[src/rtl/home_inventory_evt_detect_fifo_pkg.sv]
// Shared defaults, channel state encoding and log-entry layout for the event detector.
// Entry layout is {hit_mask, ts}, mask in the upper N_CH bits.
package home_inventory_pkg;

    localparam int unsigned DEF_N_CH       = 8;
    localparam int unsigned DEF_SAMPLE_W   = 32;
    localparam int unsigned DEF_TS_W       = 32;
    localparam int unsigned DEF_CNT_W      = 32;
    localparam int unsigned DEF_FIFO_DEPTH = 16;
    localparam int unsigned DROP_W         = 16;

    typedef enum logic {
        CH_ARMED   = 1'b0,
        CH_TRIPPED = 1'b1
    } ch_state_e;

    function automatic int unsigned entry_w(input int unsigned n_ch, input int unsigned ts_w);
        return n_ch + ts_w;
    endfunction

endpackage

[src/rtl/home_inventory_evt_detect_fifo_if.sv]
// Event-log read port: FWFT head entry plus the consumer's pop strobe.
interface home_inventory_evt_detect_fifo_if #(
    parameter int unsigned N_CH = home_inventory_pkg::DEF_N_CH,
    parameter int unsigned TS_W = home_inventory_pkg::DEF_TS_W
);
    logic            rd_valid;
    logic            rd_ready;
    logic [N_CH-1:0] rd_mask;
    logic [TS_W-1:0] rd_ts;

    modport master (output rd_valid, output rd_mask, output rd_ts, input rd_ready);
    modport slave  (input rd_valid, input rd_mask, input rd_ts, output rd_ready);
endinterface

[src/rtl/home_inventory_evt_detect_fifo_evt_fifo.sv]
// Synchronous first-word-fall-through log FIFO with level, overflow sticky and drop counter.
// A push at full is accepted when a pop happens in the same cycle.
module home_inventory_evt_fifo
    import home_inventory_pkg::*;
#(
    parameter int unsigned WIDTH = 40,
    parameter int unsigned DEPTH = 16,
    localparam int unsigned AW   = $clog2(DEPTH)
) (
    input  logic              clk,
    input  logic              rst,
    input  logic              push_i,
    input  logic [WIDTH-1:0]  din_i,
    input  logic              pop_i,
    input  logic              ovf_clr_i,
    output logic [WIDTH-1:0]  dout_o,
    output logic              valid_o,
    output logic [AW:0]       level_o,
    output logic              ovf_o,
    output logic [DROP_W-1:0] drop_cnt_o
);

    localparam logic [AW:0] FULL_LVL = (AW+1)'(DEPTH);

    logic [WIDTH-1:0]  mem_q [DEPTH];
    logic [AW-1:0]     wr_ptr_q, rd_ptr_q;
    logic [AW:0]       level_q, level_d;
    logic              ovf_q, ovf_d;
    logic [DROP_W-1:0] drop_q, drop_d;
    logic              empty, full, pop_ok, push_ok, drop;

    assign empty   = (level_q == '0);
    assign full    = (level_q == FULL_LVL);
    assign pop_ok  = pop_i & ~empty;
    assign push_ok = push_i & (~full | pop_ok);
    assign drop    = push_i & full & ~pop_ok;

    always_comb begin
        level_d = level_q;
        case ({push_ok, pop_ok})
            2'b10:   level_d = level_q + 1'b1;
            2'b01:   level_d = level_q - 1'b1;
            default: ;
        endcase

        // Clear first, then account this cycle's drop so a coincident drop leaves count=1.
        ovf_d  = ovf_q;
        drop_d = drop_q;
        if (ovf_clr_i) begin
            ovf_d  = 1'b0;
            drop_d = '0;
        end
        if (drop) begin
            ovf_d = 1'b1;
            if (drop_d != '1) drop_d = drop_d + 1'b1;
        end
    end

    always_ff @(posedge clk or posedge rst) begin
        if (rst) begin
            wr_ptr_q <= '0;
            rd_ptr_q <= '0;
            level_q  <= '0;
            ovf_q    <= 1'b0;
            drop_q   <= '0;
        end else begin
            if (push_ok) wr_ptr_q <= wr_ptr_q + 1'b1;
            if (pop_ok)  rd_ptr_q <= rd_ptr_q + 1'b1;
            level_q <= level_d;
            ovf_q   <= ovf_d;
            drop_q  <= drop_d;
        end
    end

    always_ff @(posedge clk) begin
        if (push_ok) mem_q[wr_ptr_q] <= din_i;
    end

    assign dout_o     = empty ? '0 : mem_q[rd_ptr_q];
    assign valid_o    = ~empty;
    assign level_o    = level_q;
    assign ovf_o      = ovf_q;
    assign drop_cnt_o = drop_q;

endmodule

[src/rtl/home_inventory_evt_detect_fifo.sv]
// N-channel hysteresis event detector with per-channel history and an event log FIFO.
// Optional trip hold-off: define HOME_INV_EVT_HOLDOFF_EN to add the holdoff port.
module home_inventory_evt_detect_fifo
    import home_inventory_pkg::*;
#(
    parameter int unsigned N_CH       = DEF_N_CH,
    parameter int unsigned SAMPLE_W   = DEF_SAMPLE_W,
    parameter int unsigned TS_W       = DEF_TS_W,
    parameter int unsigned CNT_W      = DEF_CNT_W,
    parameter int unsigned FIFO_DEPTH = DEF_FIFO_DEPTH
) (
    input  logic                         clk,
    input  logic                         rst,
    input  logic                         sample_valid,
    input  logic [TS_W-1:0]              ts_now,
    input  logic [N_CH-1:0]              evt_en,
    input  logic [N_CH*SAMPLE_W-1:0]     thresh_hi,
    input  logic [N_CH*SAMPLE_W-1:0]     thresh_lo,
    input  logic [N_CH*SAMPLE_W-1:0]     sample_flat,
    input  logic [N_CH-1:0]              cnt_clr,
    output logic [N_CH*CNT_W-1:0]        evt_count,
    output logic [N_CH*TS_W-1:0]         last_delta,
    output logic [N_CH*TS_W-1:0]         last_ts_ch,
    output logic [TS_W-1:0]              last_ts,
    home_inventory_evt_detect_fifo_if.master rd,
    output logic [$clog2(FIFO_DEPTH):0]  fifo_level,
    output logic                         ovf_sticky,
    input  logic                         ovf_clr,
`ifdef HOME_INV_EVT_HOLDOFF_EN
    input  logic [TS_W-1:0]              holdoff,
`endif
    output logic [DROP_W-1:0]            drop_cnt
);

    localparam int unsigned ENT_W = entry_w(N_CH, TS_W);

    logic [N_CH-1:0]  fire;
    logic [TS_W-1:0]  last_ts_q;
    logic [ENT_W-1:0] head;

    for (genvar i = 0; i < N_CH; i++) begin : g_ch
        logic [SAMPLE_W-1:0] smp, hi, lo, lo_eff;
        ch_state_e           st_q, st_d;
        logic                hist_q, hist_d, pend_q, pend_d, en_prev_q;
        logic                rise, hist_eff, trip, suppress, fire_c;
        logic [CNT_W-1:0]    cnt_q, cnt_d;
        logic [TS_W-1:0]     ts_q, ts_d, dl_q, dl_d, since;

        assign smp      = sample_flat[i*SAMPLE_W +: SAMPLE_W];
        assign hi       = thresh_hi[i*SAMPLE_W +: SAMPLE_W];
        assign lo       = thresh_lo[i*SAMPLE_W +: SAMPLE_W];
        assign lo_eff   = (lo > hi) ? hi : lo;
        assign rise     = evt_en[i] & ~en_prev_q;
        // An enable edge seen now or since the last sample invalidates history for this sample.
        assign hist_eff = hist_q & ~pend_q & ~rise;
        assign since    = ts_now - ts_q;

`ifdef HOME_INV_EVT_HOLDOFF_EN
        assign suppress = (holdoff != '0) & hist_eff & (since < holdoff);
`else
        assign suppress = 1'b0;
`endif

        always_comb begin
            st_d   = st_q;
            cnt_d  = cnt_q;
            ts_d   = ts_q;
            dl_d   = dl_q;
            hist_d = hist_q;
            pend_d = pend_q;
            trip   = 1'b0;

            if (!evt_en[i]) begin
                st_d = CH_ARMED;
            end else if (sample_valid) begin
                case (st_q)
                    CH_ARMED: begin
                        if (smp >= hi) begin
                            st_d = CH_TRIPPED;
                            trip = 1'b1;
                        end
                    end
                    CH_TRIPPED: if (smp < lo_eff) st_d = CH_ARMED;
                    default:    st_d = CH_ARMED;
                endcase
            end

            fire_c = trip & ~cnt_clr[i] & ~suppress;

            if (sample_valid) begin
                pend_d = 1'b0;
                if (pend_q | rise) hist_d = 1'b0;
            end else if (rise) begin
                pend_d = 1'b1;
            end

            if (fire_c) begin
                if (cnt_q != '1) cnt_d = cnt_q + 1'b1;
                ts_d   = ts_now;
                dl_d   = hist_eff ? since : '0;
                hist_d = 1'b1;
            end

            if (cnt_clr[i]) begin
                cnt_d  = '0;
                hist_d = 1'b0;
            end
        end

        always_ff @(posedge clk or posedge rst) begin
            if (rst) begin
                st_q      <= CH_ARMED;
                cnt_q     <= '0;
                ts_q      <= '0;
                dl_q      <= '0;
                hist_q    <= 1'b0;
                pend_q    <= 1'b0;
                en_prev_q <= 1'b0;
            end else begin
                st_q      <= st_d;
                cnt_q     <= cnt_d;
                ts_q      <= ts_d;
                dl_q      <= dl_d;
                hist_q    <= hist_d;
                pend_q    <= pend_d;
                en_prev_q <= evt_en[i];
            end
        end

        assign fire[i]                        = fire_c;
        assign evt_count[i*CNT_W +: CNT_W]    = cnt_q;
        assign last_delta[i*TS_W +: TS_W]     = dl_q;
        assign last_ts_ch[i*TS_W +: TS_W]     = ts_q;
    end

    always_ff @(posedge clk or posedge rst) begin
        if (rst) begin
            last_ts_q <= '0;
        end else if (|fire) begin
            last_ts_q <= ts_now;
        end
    end

    assign last_ts = last_ts_q;

    home_inventory_evt_fifo #(
        .WIDTH (ENT_W),
        .DEPTH (FIFO_DEPTH)
    ) u_fifo (
        .clk        (clk),
        .rst        (rst),
        .push_i     (|fire),
        .din_i      ({fire, ts_now}),
        .pop_i      (rd.rd_ready),
        .ovf_clr_i  (ovf_clr),
        .dout_o     (head),
        .valid_o    (rd.rd_valid),
        .level_o    (fifo_level),
        .ovf_o      (ovf_sticky),
        .drop_cnt_o (drop_cnt)
    );

    assign rd.rd_mask = head[TS_W +: N_CH];
    assign rd.rd_ts   = head[TS_W-1:0];

endmodule
[src/flat_wrapper.sv]
// flat-port wrapper written by rule: the top's interface ports become plain ports
module home_inventory_evt_detect_fifo_flat import home_inventory_pkg::*;
#(
    parameter int unsigned N_CH       = DEF_N_CH,
    parameter int unsigned SAMPLE_W   = DEF_SAMPLE_W,
    parameter int unsigned TS_W       = DEF_TS_W,
    parameter int unsigned CNT_W      = DEF_CNT_W,
    parameter int unsigned FIFO_DEPTH = DEF_FIFO_DEPTH
)
  (clk, rst, sample_valid, ts_now, evt_en, thresh_hi, thresh_lo, sample_flat, cnt_clr, evt_count, last_delta, last_ts_ch, last_ts, fifo_level, ovf_sticky, ovf_clr, drop_cnt, rd_rd_valid, rd_rd_mask, rd_rd_ts, rd_rd_ready);
  home_inventory_evt_detect_fifo_if #(.N_CH(N_CH), .TS_W(TS_W)) rd_i ();
  input  logic clk;
  input  logic rst;
  input  logic sample_valid;
  input  logic [TS_W-1:0] ts_now;
  input  logic [N_CH-1:0] evt_en;
  input  logic [N_CH*SAMPLE_W-1:0] thresh_hi;
  input  logic [N_CH*SAMPLE_W-1:0] thresh_lo;
  input  logic [N_CH*SAMPLE_W-1:0] sample_flat;
  input  logic [N_CH-1:0] cnt_clr;
  output logic [N_CH*CNT_W-1:0] evt_count;
  output logic [N_CH*TS_W-1:0] last_delta;
  output logic [N_CH*TS_W-1:0] last_ts_ch;
  output logic [TS_W-1:0] last_ts;
  output logic [$clog2(FIFO_DEPTH):0] fifo_level;
  output logic ovf_sticky;
  input  logic ovf_clr;
  output logic [DROP_W-1:0] drop_cnt;
  output wire logic [$bits(rd_i.rd_valid)-1:0] rd_rd_valid;
  output wire logic [$bits(rd_i.rd_mask)-1:0] rd_rd_mask;
  output wire logic [$bits(rd_i.rd_ts)-1:0] rd_rd_ts;
  input wire logic [$bits(rd_i.rd_ready)-1:0] rd_rd_ready;
  assign rd_rd_valid = rd_i.rd_valid;
  assign rd_rd_mask = rd_i.rd_mask;
  assign rd_rd_ts = rd_i.rd_ts;
  assign rd_i.rd_ready = rd_rd_ready;
  home_inventory_evt_detect_fifo #(.N_CH(N_CH), .SAMPLE_W(SAMPLE_W), .TS_W(TS_W), .CNT_W(CNT_W), .FIFO_DEPTH(FIFO_DEPTH)) u_core (.clk(clk), .rst(rst), .sample_valid(sample_valid), .ts_now(ts_now), .evt_en(evt_en), .thresh_hi(thresh_hi), .thresh_lo(thresh_lo), .sample_flat(sample_flat), .cnt_clr(cnt_clr), .evt_count(evt_count), .last_delta(last_delta), .last_ts_ch(last_ts_ch), .last_ts(last_ts), .rd(rd_i), .fifo_level(fifo_level), .ovf_sticky(ovf_sticky), .ovf_clr(ovf_clr), .drop_cnt(drop_cnt));
endmodule
[config.mk]
export PLATFORM = asap7
export DESIGN_NAME = home_inventory_evt_detect_fifo_flat
export DESIGN_NICKNAME = d
export VERILOG_FILES = /design/src/rtl/home_inventory_evt_detect_fifo_pkg.sv /design/src/rtl/home_inventory_evt_detect_fifo_if.sv /design/src/rtl/home_inventory_evt_detect_fifo_evt_fifo.sv /design/src/rtl/home_inventory_evt_detect_fifo.sv /design/src/flat_wrapper.sv
export SDC_FILE = /design/constraint.sdc
export NUM_CORES = 2
export LEC_CHECK = 0
export BUFFER_PORTS_ARGS = -buffer_cell BUFx4_ASAP7_75t_R
export CAP_MARGIN = 20
export CORE_MARGIN = 0.5
export CORE_UTILIZATION = 40
export CORNER = TC
export DETAILED_ROUTE_END_ITERATION = 7
export MAX_ROUTING_LAYER = M5
export PLACE_DENSITY_LB_ADDON = 0.1
export SKIP_CTS_REPAIR_TIMING = 1
export SLEW_MARGIN = 10
export SYNTH_ARGS = -nofsm -noshare
export SYNTH_HDL_FRONTEND = slang
export SYNTH_SLANG_ARGS = --single-unit
[constraint.sdc]
# times in ps, capacitances in fF
create_clock -name clk -period 2630 [get_ports clk]
set_clock_uncertainty 15 [all_clocks]
set_input_delay 263 -clock clk [delete_from_list [all_inputs] [get_ports clk]]
set_output_delay 263 -clock clk [all_outputs]
set_load 5 [all_outputs]
== Word level (Yosys, flattened, before mapping) ==
Memories as Yosys holds them, arrays and structs flattened.
Cells that the tools add are included.
W data, S select, Z words.

* Register bits after elaboration: 862
* Memory bits (writable): 640
* Bits of input ports: 821
* Memories: 1

{| class="wikitable"
|+ Memory list
! memory !! words !! bits a word !! rd ports !! clocked after memory_dff !! wr ports !! RTL line !! RTL
|-
| u_core.u_fifo.mem_q || 16 || 40 || 1 || 0 || 1 || home_inventory_evt_detect_fifo_evt_fifo.sv:25 || <nowiki>logic [WIDTH-1:0] mem_q [DEPTH];</nowiki>
|}

* Add/subtract/negate cells: 21
* $lt $le $gt $ge: 24
* Eq/ne operators: 20
* Mux-type cells: 161
* Bitwise gates (word level): 88
* Reductions and logical operators: 60

{| class="wikitable"
|+ Operators with widths
! operator !! number
|-
| $mux W32 || 40
|-
| $add A32 B1 Y32 const B || 8
|-
| $ge A32 B32 Y1 || 8
|-
| $gt A32 B32 Y1 || 8
|-
| $lt A32 B32 Y1 || 8
|-
| $ne A32 B32 Y1 const B || 8
|-
| $sub A32 B32 Y32 || 8
|-
| $mux W1 || 108
|-
| $reduce_bool A2 Y1 || 26
|-
| $mux W16 || 3
|-
| $reduce_bool A3 Y1 || 16
|-
| $not A1 Y1 || 43
|-
| $mux W40 || 1
|-
| $and A1 B1 Y1 || 36
|-
| $reduce_and A2 Y1 || 16
|-
| $add A16 B1 Y16 const B || 1
|-
| $ne A16 B16 Y1 const B || 1
|-
| $ne A2 B2 Y1 const B || 8
|-
| $pmux W1 S2 || 8
|-
| $pmux W5 S2 || 1
|-
| $or A1 B1 Y1 || 9
|-
| $add A4 B1 Y4 const B || 2
|-
| $reduce_or A8 Y1 || 1
|-
| $add A5 B1 Y5 const B || 1
|-
| 5 further kinds || 5
|}

== Depth between registers and ports, before layout ==
* Word-level depth: 10
* Gate-level depth with buffers: 20
* Mapped depth without buffers: 18

== Hierarchy ==
From an unflattened synthesis, not the netlist that was laid out.

* Cells, all modules: 11906
* Area, all modules: 1515.868 um^2

{| class="wikitable"
|+ By module, submodules not included
! module !! instances !! cells an instance !! area an instance (um^2) !! sequential area each (um^2)
|-
| home_inventory_evt_detect_fifo || 1 || 8298 || 1063.801 || 315.395
|-
| home_inventory_evt_fifo || 1 || 3608 || 452.067 || 197.996
|}

== Worst setup path after synthesis ==
Ideal clock, no wire load.

* Kind: input port to flip-flop
* Start: input ts_now[2]
* End: register u_core.g_ch[3].dl_q[31]
* Data arrival time: 804.7 ps
* Setup slack: 1789.2 ps
* Cell stages on the path: 16
* Buffers on the path: 0
* Cell sequence: INVx1 > FAx1 > MAJx2 > MAJx2 > MAJx2 > OA211x2 > OR3x1 > AND5x1 > AO21x1 > AO21x1 > OR3x1 > OA211x2 > AO32x1 > MAJx2 > XNOR2x2 > AO22x1

* Word-level cells in the longest chain between the ends: 2

{| class="wikitable"
|+ Ends and longest elaborated chain
! item !! RTL line !! RTL
|-
| from (decl) || flat_wrapper.sv:15 || <nowiki>input logic [TS_W-1:0] ts_now;</nowiki>
|-
| $sub A32 B32 Y32 || home_inventory_evt_detect_fifo.sv:56 || <nowiki>assign since = ts_now - ts_q;</nowiki>
|-
| $mux W32 || home_inventory_evt_detect_fifo.sv:100 || <nowiki>dl_d = hist_eff ? since : '0;</nowiki>
|-
| to (signal assigned) || home_inventory_evt_detect_fifo.sv:123 || <nowiki>dl_q <= dl_d;</nowiki>
|-
| to (decl) || home_inventory_evt_detect_fifo.sv:47 || <nowiki>logic [TS_W-1:0] ts_q, ts_d, dl_q, dl_d, since;</nowiki>
|}

Every way passes these cells.
A chain may end at the register's enable or synchronous reset.

== Worst setup path after layout ==
* Start: input thresh_hi[14]
* End: memory u_core.u_fifo.mem_q[6][22]

* Word-level cells in the longest chain between the ends: 10

{| class="wikitable"
|+ Ends and longest elaborated chain
! item !! RTL line !! RTL
|-
| from (decl) || flat_wrapper.sv:17 || <nowiki>input logic [N_CH*SAMPLE_W-1:0] thresh_hi;</nowiki>
|-
| $ge A32 B32 Y1 || home_inventory_evt_detect_fifo.sv:78 || <nowiki>if (smp >= hi) begin</nowiki>
|-
| $mux W1 || home_inventory_evt_detect_fifo.sv:78 ||
|-
| $mux W1 || home_inventory_evt_detect_fifo.sv:76 || <nowiki>case (st_q)</nowiki>
|-
| $mux W1 || home_inventory_evt_detect_fifo.sv:75 || <nowiki>end else if (sample_valid) begin</nowiki>
|-
| $mux W1 || home_inventory_evt_detect_fifo.sv:73 || <nowiki>if (!evt_en[i]) begin</nowiki>
|-
| $and A1 B1 Y1 || home_inventory_evt_detect_fifo.sv:88 || <nowiki>fire_c = trip & ~cnt_clr[i] & ~suppress;</nowiki>
|-
| $reduce_or A8 Y1 || home_inventory_evt_detect_fifo.sv:152 || <nowiki>.push_i (|fire),</nowiki>
|-
| $and A1 B1 Y1 || home_inventory_evt_detect_fifo_evt_fifo.sv:35 || <nowiki>assign push_ok = push_i & (~full | pop_ok);</nowiki>
|-
| $mux W1 || home_inventory_evt_detect_fifo_evt_fifo.sv:76 || <nowiki>if (push_ok) mem_q[wr_ptr_q] <= din_i;</nowiki>
|-
| $mux W1 (implied by the code) || home_inventory_evt_detect_fifo_evt_fifo.sv:76 ||
|-
| to (decl) || home_inventory_evt_detect_fifo_evt_fifo.sv:25 ||
|}

Every way passes these cells.

==> run summary <==
PD cells -> 2040 nW/um^2
Syn_area_per_cell -> 0.127 sq um
WL final -> 54.7 mm
Placed Cells -> 14600
Post-Syn Area -> 1520 sq um
Leak -> 1440 nW
Area contributors post-synth -> DFFASRHQNx1, DFFHQNx1, OA21x2
Most frequent cells in the layout -> INVx1, BUFx4, NAND2x1, OA21x2
Die H -> 62.7 microns
Worst vdd ir -> 1000 uV
Rel. slew slack -> 3.79%
Reg-to-Reg End -> u_core.u_fifo.mem_q[6][22]$_DFFE_PP_
First-pass DRT Iterations -> 5
IO Count -> 1684
Slowest stage cell, crit path -> AND5x1
Final setup viols -> 0
Crit Path Max Fanout -> 41
Final antenna diode count -> 0
Drt initial violations -> 2640
Slowest stage delay, CP -> 109 ps
Yosys reg bits -> 1502
Worst slew pin tran -> 308 ps
First-pass GRT wire length -> 74.8 mm
Minimum clock period -> 1115 ps
Fill cells -> 19500
WP data required -> 2701 ps
Hold depth -> 1
Register area share after synthesis -> 33.7%
Largest net degree at the start of global routing -> 163
Mapped Cells -> 12000
Hold wc startpoint -> u_core.g_ch[4].dl_q[8]$_DFFE_PP0P_
R2R depth -> 16
Synth cell types -> 50
Die ar. -> 3940 sq um
CP Cell Sequence -> BUFx4 > XNOR2x2 > OA211x2 > OA211x2 > AND3x1 > OA21x2 > OA211x2 > OA211x2 > BUFx3 > NAND2x2 > AND4x1 > AND5x1 > BUFx3 > OR4x1 > BUFx3 > BUFx3 > OA21x2
Critical Path End Type -> flop
Initial Utilization -> 40.2%
H-tree levels -> 3
YS warnings -> 1
Reg-to-reg startpoint -> u_core.g_ch[2].st_q$_DFFE_PP0P_
# DRC -> 0
CTS tree -> done
Worst hold endpoint -> u_core.g_ch[4].dl_q[8]$_DFFE_PP0P_
Outcome -> complete, no violations
Min Hold Slack -> 41.8 ps
Most common cell after layout, fill and taps aside -> INVx1
Die W -> 62.7 microns
Fraction of final layout cells sized beyond drive strength 1 -> 41.5%
Share of the synthesized area in the top cell type -> 21.4%
Async set or reset register ratio after synthesis -> 57.4%
GP Congestion -> 0.862
Clock buffer depth -> 3
DP HPWL -> 42.6 mm
Final period util -> 42.4%
Clock root buffer -> BUFx16f
Reg-to-reg setup timing slack -> 1705 ps
Congestion Overflow GR -> 0
CTS sink count -> 1502
Final Non-Filler Cells -> 14800
Total of max-cap violations -> 0
CP delay by family, top -> simple AND/OR/NAND/NOR gates
Site Rows -> 228
Via count -> 123000
Hold WC Path Type -> flop to flop
RSZ-0062 raised after global routing -> false
Post-route ant nets -> 0
WS Path Type -> input port to flop
Layout Nets -> 14800
Synth area leader -> DFFASRHQNx1
Critical Path Source Type -> input port
Final setup TNS -> 0 ps
Area grow syn2layout -> 15.8%
Fin. Hold Viols -> 0
Fin area -> 1770 sq um
TritonCTS Buffers -> 89
Via density -> 8.36
Vias in the first global route -> 105000
Primary FF master, synth -> DFFASRHQNx1
PortBufs -> 1683
CP arrival -> 1186 ps
Worst-Skew Late Latency -> 116 ps
Max-slew violations -> 0
Placeable Area -> 3800 sq um
Dpl cell area -> 1710 sq um
GRT Total Usage -> 20.8%
FMAX -> 897 MHz
Buf+Inv Stages, Crit Path -> 5
Worst-path clk slew -> 17 ps
Avg WL per Cell -> 3.71 microns
synthesized netlist by cell type (14+ instances only):
cell type    count
INVx1         1726
NAND2x1       1216
OA21x2        1113
DFFASRHQNx1    862
BUFx2          711
AO21x1         665
DFFHQNx1       640
OA211x2        632
XNOR2x2        585
AND2x2         520
OR3x1          467
AND3x1         380
MAJx2          376
XOR2x2         339
AO22x1         239
OR2x2          207
NOR2x1         182
OAI21x1        153
OAI22x1        149
AOI21x1        135
OR4x1          114
AO221x1        103
AOI22x1         78
AND4x1          66
OR5x1           49
AO32x1          31
OA22x2          24
BUFx3           22
AND5x1          21
AOI211x1        19
FAx1            18
AOI221x1        17
OA222x2         16
NOR3x1          15
XNOR2x1         14
cells by family (layout without fill, tap and decap cells):
kind of cell	Yosys count	in the layout	synth area share [%]
AO/OA/AOI/OAI	3428	3428	25.3
XOR/XNOR	938	938	9.88
adder cells (fa/ha/maj)	394	394	3.48
buffers and inverters	2463	3692	8.52
flip-flops	1502	1502	33.7
other	1	862	0.00287
AND/OR/NAND/NOR	3256	3256	19.1
metrics by stage:
| step | power [mW] | utilization [%] | worst slack (ps) |
|---|---|---|---|
| 2_1_floorplan | 2.55 | - | 1148 |
| 3_3_place_gp | 2.92 | 45.1 | 1447 |
| 3_5_place_dp | 2.93 | 45.1 | 1442 |
| 4_1_cts | 3.60 | 46.5 | 1524 |
| 5_1_grt | 3.71 | 46.5 | 1498 |
| 6_report | 3.60 | 46.5 | 1515 |
sequential cells by signal (all words and copies together) (netlist names):
signal,cells
u_core.u_fifo.wr_ptr_q,4
u_core.last_ts,32
u_core.u_fifo.rd_ptr_q,4
u_core.g_ch.hist_q,8
u_core.u_fifo.mem_q,640
u_core.g_ch.st_q,8
u_core.g_ch.cnt_q,256
u_core.g_ch.ts_q,256
u_core.g_ch.dl_q,256
u_core.g_ch.pend_q,8
u_core.u_fifo.ovf_o,1
u_core.u_fifo.drop_cnt_o,16
u_core.u_fifo.level_o,5
u_core.g_ch.en_prev_q,8
area by class of cell:
cell class                 count  area [sq um]  area share (%)
clock buffer                 134          47.0            2.66
tie                          862          37.7            2.13
inverter                    1726          75.7            4.29
tap                          686          20.0            1.13
clock inverter                32          5.32           0.301
timing repair buffer        1800           186            10.5
sequential                  1502           513            29.1
multi-input combinational   8016           882            49.9
power by group:
group          internal, mW  leakage, nW  total [mW]  switching [mW]
Combinational         0.965         1080        1.84           0.872
Clock                 0.407         80.4       0.677           0.270
Sequential            0.902          280        1.08           0.181
layer usage:
metal | wire length (microns) | global-route usage [%] | vias up
M7 | 0 | - | -
M6 | 0 | - | 0
M5 | 3780 | 6.62 | 0
M4 | 7920 | 9.05 | 1251
M3 | 24400 | 30.2 | 8410
M2 | 18600 | 33.2 | 70300
M1 | - | - | 43500
how the worst max path moves through the flow:
stage                     cells after the start                               endpoint                                  start
after floorplan                               1    u_core.g_ch[0].cnt_q[0]$_DFFE_PP0P_                                    rst
after global placement                       17  u_core.u_fifo.mem_q[10][21]$_DFFE_PP_                        sample_flat[74]
after detailed placement                     17  u_core.u_fifo.mem_q[10][23]$_DFFE_PP_                        sample_flat[74]
after CTS                                     9                          rd_rd_mask[1]  u_core.u_fifo.rd_ptr_q[0]$_DFFE_PP0P_
after global routing                          9                          rd_rd_mask[0]  u_core.u_fifo.rd_ptr_q[0]$_DFFE_PP0P_
final                                        17   u_core.u_fifo.mem_q[6][22]$_DFFE_PP_                          thresh_hi[14]
Power figures use the tool's default switching activity.
